===== src/rtl/switch_pkg.sv =====
// switch_pkg: shared switch-bank sizing and debounce timing helpers.
package switch_pkg;
  localparam int DEFAULT_N_SW = 6;
  localparam int DEFAULT_CLK_HZ = 50_000_000;
  localparam int DEFAULT_DEBOUNCE_MS = 10;
  function automatic int calc_stable_cyc(input int clk_hz, input int ms);
    return clk_hz / 1000 * ms;
  endfunction
endpackage


===== src/rtl/debounce_channel.sv =====
// debounce_channel: one switch line, synchronised, debounced, with edge pulses.
module debounce_channel #(
  parameter int STABLE_CYC = 4,
  parameter int CNT_W = 3
) (
  input  logic clock,
  input  logic reset_n,
  input  logic raw,
  output logic stable,
  output logic rise,
  output logic fall
);
  localparam logic [CNT_W-1:0] LAST = CNT_W'(STABLE_CYC - 1);
  logic meta_q, sync_q, stable_q, stable_d, rise_q, rise_d, fall_q, fall_d, commit;
  logic [CNT_W-1:0] cnt_q, cnt_d;
  always_comb begin
    commit = (sync_q != stable_q) && (cnt_q == LAST);
    cnt_d = (sync_q == stable_q || commit) ? '0 : cnt_q + 1'b1;
    stable_d = commit ? sync_q : stable_q;
    rise_d = commit & sync_q;
    fall_d = commit & ~sync_q;
  end
  always_ff @(posedge clock or negedge reset_n) begin
    if (!reset_n) begin
      meta_q <= 1'b0;
      sync_q <= 1'b0;
      cnt_q <= '0;
      stable_q <= 1'b0;
      rise_q <= 1'b0;
      fall_q <= 1'b0;
    end else begin
      meta_q <= raw;
      sync_q <= meta_q;
      cnt_q <= cnt_d;
      stable_q <= stable_d;
      rise_q <= rise_d;
      fall_q <= fall_d;
    end
  end
  assign stable = stable_q;
  assign rise = rise_q;
  assign fall = fall_q;
endmodule


===== src/rtl/switch_debouncer.sv =====
// switch_debouncer: bank of independent debounced switch channels with change flag.
module switch_debouncer
  import switch_pkg::*;
#(
  parameter int N_SW = DEFAULT_N_SW,
  parameter int CLK_HZ = DEFAULT_CLK_HZ,
  parameter int DEBOUNCE_MS = DEFAULT_DEBOUNCE_MS
) (
  input  logic            clock,
  input  logic            reset_n,
  input  logic [0:N_SW-1] sw_raw,
  output logic [0:N_SW-1] sw_stable,
  output logic [0:N_SW-1] sw_rise,
  output logic [0:N_SW-1] sw_fall,
  output logic            any_change
);
  localparam int STABLE_CYC = calc_stable_cyc(CLK_HZ, DEBOUNCE_MS);
  localparam int CNT_W = $clog2(STABLE_CYC + 1);
  for (genvar i = 0; i < N_SW; i++) begin : g_ch
    debounce_channel #(.STABLE_CYC(STABLE_CYC), .CNT_W(CNT_W)) u_ch (
      .clock  (clock),
      .reset_n(reset_n),
      .raw    (sw_raw[i]),
      .stable (sw_stable[i]),
      .rise   (sw_rise[i]),
      .fall   (sw_fall[i])
    );
  end
  assign any_change = |(sw_rise | sw_fall);
endmodule


===== config.mk =====
export PLATFORM = asap7
export DESIGN_NAME = switch_debouncer
export DESIGN_NICKNAME = d
export VERILOG_FILES = /design/src/rtl/switch_pkg.sv /design/src/rtl/debounce_channel.sv /design/src/rtl/switch_debouncer.sv
export SDC_FILE = /design/constraint.sdc
export NUM_CORES = 1
export LEC_CHECK = 0
export ABC_CLOCK_PERIOD_IN_PS = 340
export BUFFER_PORTS_ARGS = -buffer_cell BUFx2_ASAP7_75t_R
export CORE_MARGIN = 1
export CORE_UTILIZATION = 46
export CORNER = BC
export DETAILED_ROUTE_END_ITERATION = 16
export GPL_TIMING_DRIVEN = 0
export SYNTH_ARGS = -nofsm -noshare
export SYNTH_HDL_FRONTEND = slang
export SYNTH_SLANG_ARGS = --single-unit

===== constraint.sdc =====
# times in ps, capacitances in fF
create_clock -name clock -period 340 [get_ports clock]
set_input_delay 17 -clock clock [delete_from_list [all_inputs] [get_ports clock]]
set_output_delay 17 -clock clock [all_outputs]
set_load 0.5 [all_outputs]

==> run_results.csv <==
group,metric,value,unit
logic_synthesis,synth_top_area_share,55.1,%
routing,wirelength,1580,um
sta,hold_viol,0,
logic_synthesis,synth_most_common_cell,"DFFASRHQNx1",
sta,hold_ws,2.41,ps
cts,clock_latency,62,ps
cts,tritoncts,"done",
logic_synthesis,netlist_area,99.1,um^2
logic_synthesis,syn-instance-count,627,
layout,layout-drive-gt1-share,24.6,%
power,p_leak,0.0540,uW
place,dp_cells,906,
die,fp-row-count,54,
cts,clk_pin_slew,12,ps
die,coreArea,213,um^2
cts,clockRootBuffer,"BUFx4",
status,status,"finished, final reports clean",
worst_setup_path,start_kind,"flip-flop",
power,p_switching,311,uW
cts,cts.path.max_buffers,2,
logic_synthesis,syn_area_per_cell,0.158,um^2
sta,period_share,69.7,%
layout,stdcell_count,970,
routing,wl_per_cell,1.63,um
cts,htreeDepth,4,
worst_setup_path,cp.arrival,283,ps
routing,ant_nets,0,
sta,post-route-min-period,237,ps
routing,vias,6272,
power,power_switching_share,28.2,%
layout,diodes,0,
worst_setup_path,critPathRequiredTime,387,ps
cts,post-cts-setup-buffers,0,
routing,drtPass1Iterations,4,
logic_synthesis,synthTopCellsByArea,"DFFASRHQNx1, AND3x1, NAND2x1",
sta,finalSetupViolCount,0,
worst_setup_path,timing.critical_path.to_type,"flip-flop",
sta,fmax,4220,MHz
logic_synthesis,synth_top_area_cell,"DFFASRHQNx1",
grt,overflow,0,
grt,grt_pass1_vias,5911,
worst_setup_path,worst-setup-path-type,"flip-flop to flip-flop",
cts,cts_resized,0,
routing,drc,0,
place,portBuffers,26,
cts,clock-sinks,144,
layout,synthToLayoutAreaGrowth,19.7,%
logic_synthesis,synth.top_cells.by_count,"DFFASRHQNx1, AND3x1, NAND2x1, INVx1, OR3x1",
sta,skew,4.19,ps
logic_synthesis,async_flop_share,100,%
sta,drv_slew,0,
cts,cts_made_buffers,17,
power,power.internal,792,uW
sta,fin_setup_tns,0,ps
die,die_h,16.7,um
power,p_clk_share,57.8,%
power,seq_power_share,35.6,%
power,max-vdd-ir-drop,4.92,mV
logic_synthesis,synth_seq_cells,144,
die,io_pins,27,
power,powerDensity,9290,nW/um^2
routing,dr.first_iter.drc_count,164,
place,dpl_cell_area,111,um^2
place,place_congestion,0.531,
min_path,hold_class,"primary input to flip-flop",
logic_synthesis,synthFlopType,"DFFASRHQNx1",
sta,rsz0062_at_grt,"no",
die,die_x,16.7,um
power,p_comb_share,6.6,%
routing,viasPerCell,6.47,
logic_synthesis,ys.warnings.count,1,
job,cap_viol_max_count,0,
grt,grt_max_degree,59,
logic_synthesis,synth_cell_types,31,
grt,grt.total_usage,7.19,%
place,place_hpwl,1110,um
sta,relSlewSlack,44.2,%
grt,grt_pass1_wl,2700,um
worst_setup_path,cp_max_fo,8,
logic_synthesis,ys_seq_area_share,55.1,%
die,start_util,46.5,%
sta,tightest_slew,179,ps
die,die-area,278,um^2
layout,final_area,119,um^2
layout,finish.net_count,857,
## cells in the final DEF (no fill, tap or decap), types with 16 or more instances in the layout
cell type    count
DFFASRHQNx1    144
TIEHIx1        144
AND3x1          91
BUFx2           82
NAND2x1         68
INVx1           53
OR3x1           43
AND2x2          28
XOR2x2          22
OR2x2           22
OR4x1           21
NOR2x1          20
OAI21x1         19
BUFx10          16
## worst paths after layout
check,start,end,slack (ps),cells past startpoint
worst max register to register,g_ch[1].u_ch.cnt_q[0],g_ch[1].u_ch.cnt_q[14],103,6
worst min register to register,g_ch[0].u_ch.meta_q,g_ch[0].u_ch.sync_q,29,1
max in group asynchronous,reset_n,g_ch[3].u_ch.stable,259,5
min in group asynchronous,reset_n,g_ch[1].u_ch.cnt_q[0],4,5
worst max-delay path,g_ch[1].u_ch.cnt_q[0],g_ch[1].u_ch.cnt_q[14],103,6
worst min-delay path,sw_raw[2],g_ch[2].u_ch.meta_q,2,5
## flip-flops by register name, indices dropped and copies added, names as in the netlist
register	flops
g_ch.u_ch.sync_q	6
g_ch.u_ch.rise	6
g_ch.u_ch.stable	6
g_ch.u_ch.meta_q	6
g_ch.u_ch.cnt_q	114
g_ch.u_ch.fall	6
## critical path, stage by stage (launching register included)
cell         delay (ps)
DFFASRHQNx1          57
OR5x2                53
OR3x1                26
BUFx6f               16
OR3x2                29
XOR2x2               26
AND2x2               14
## logic make-up after synthesis
family / synth area share (%)
XOR/XNOR: 5.06
other: 0.0441
flip-flops: 55.1
AND/OR/NAND/NOR: 32.1
AO/OA/AOI/OAI: 3.28
buffers and inverters: 4.46
## through the flow
| stage | utilization (%) | total power (uW) | worst slack, ps |
|---|---|---|---|
| CTS | 55.6 | 1110 | 105 |
| detailed placement | 52.1 | 465 | 108 |
| global route | 55.6 | 1130 | 99.7 |
| global placement | 51.8 | 461 | 109 |
| floorplan | - | 443 | 117 |
| finish | 55.6 | 1100 | 103 |
## repair_timing
action | CTS | global route
hold buffers | 31 | 1
endpoints found under the hold margin | 52 | 1
endpoints found under the setup margin | 0 | 0
## metal layers
metal	GRT usage (%)	up-vias	wire (um)
M1	-	2420	-
M2	17.1	3618	662
M3	14.6	213	809
M4	2.17	21	91
M5	1.34	0	18
M6	0	0	0
M7	0	-	0
## area by class of cell
cell class,count,area [um^2]
clock buffer,25,4.64
tap,108,3.15
timing repair buffer,60,4.88
inverter,53,2.32
multi-input combinational,402,40.1
tie,144,6.30
clock inverter,7,0.569
fill,1149,94.7
sequential,144,54.6
buffer,27,2.10
## power by group through the flow
stage                     clock [uW]  sequential [uW]  combinational, uW
after floorplan                    0              399               44.0
after global placement             0              401               60.2
after detailed placement           0              401               64.5
after CTS                        647              392               72.3
after global routing             664              393               77.6
final                            638              392               72.5
Power figures use the tool's default switching activity.
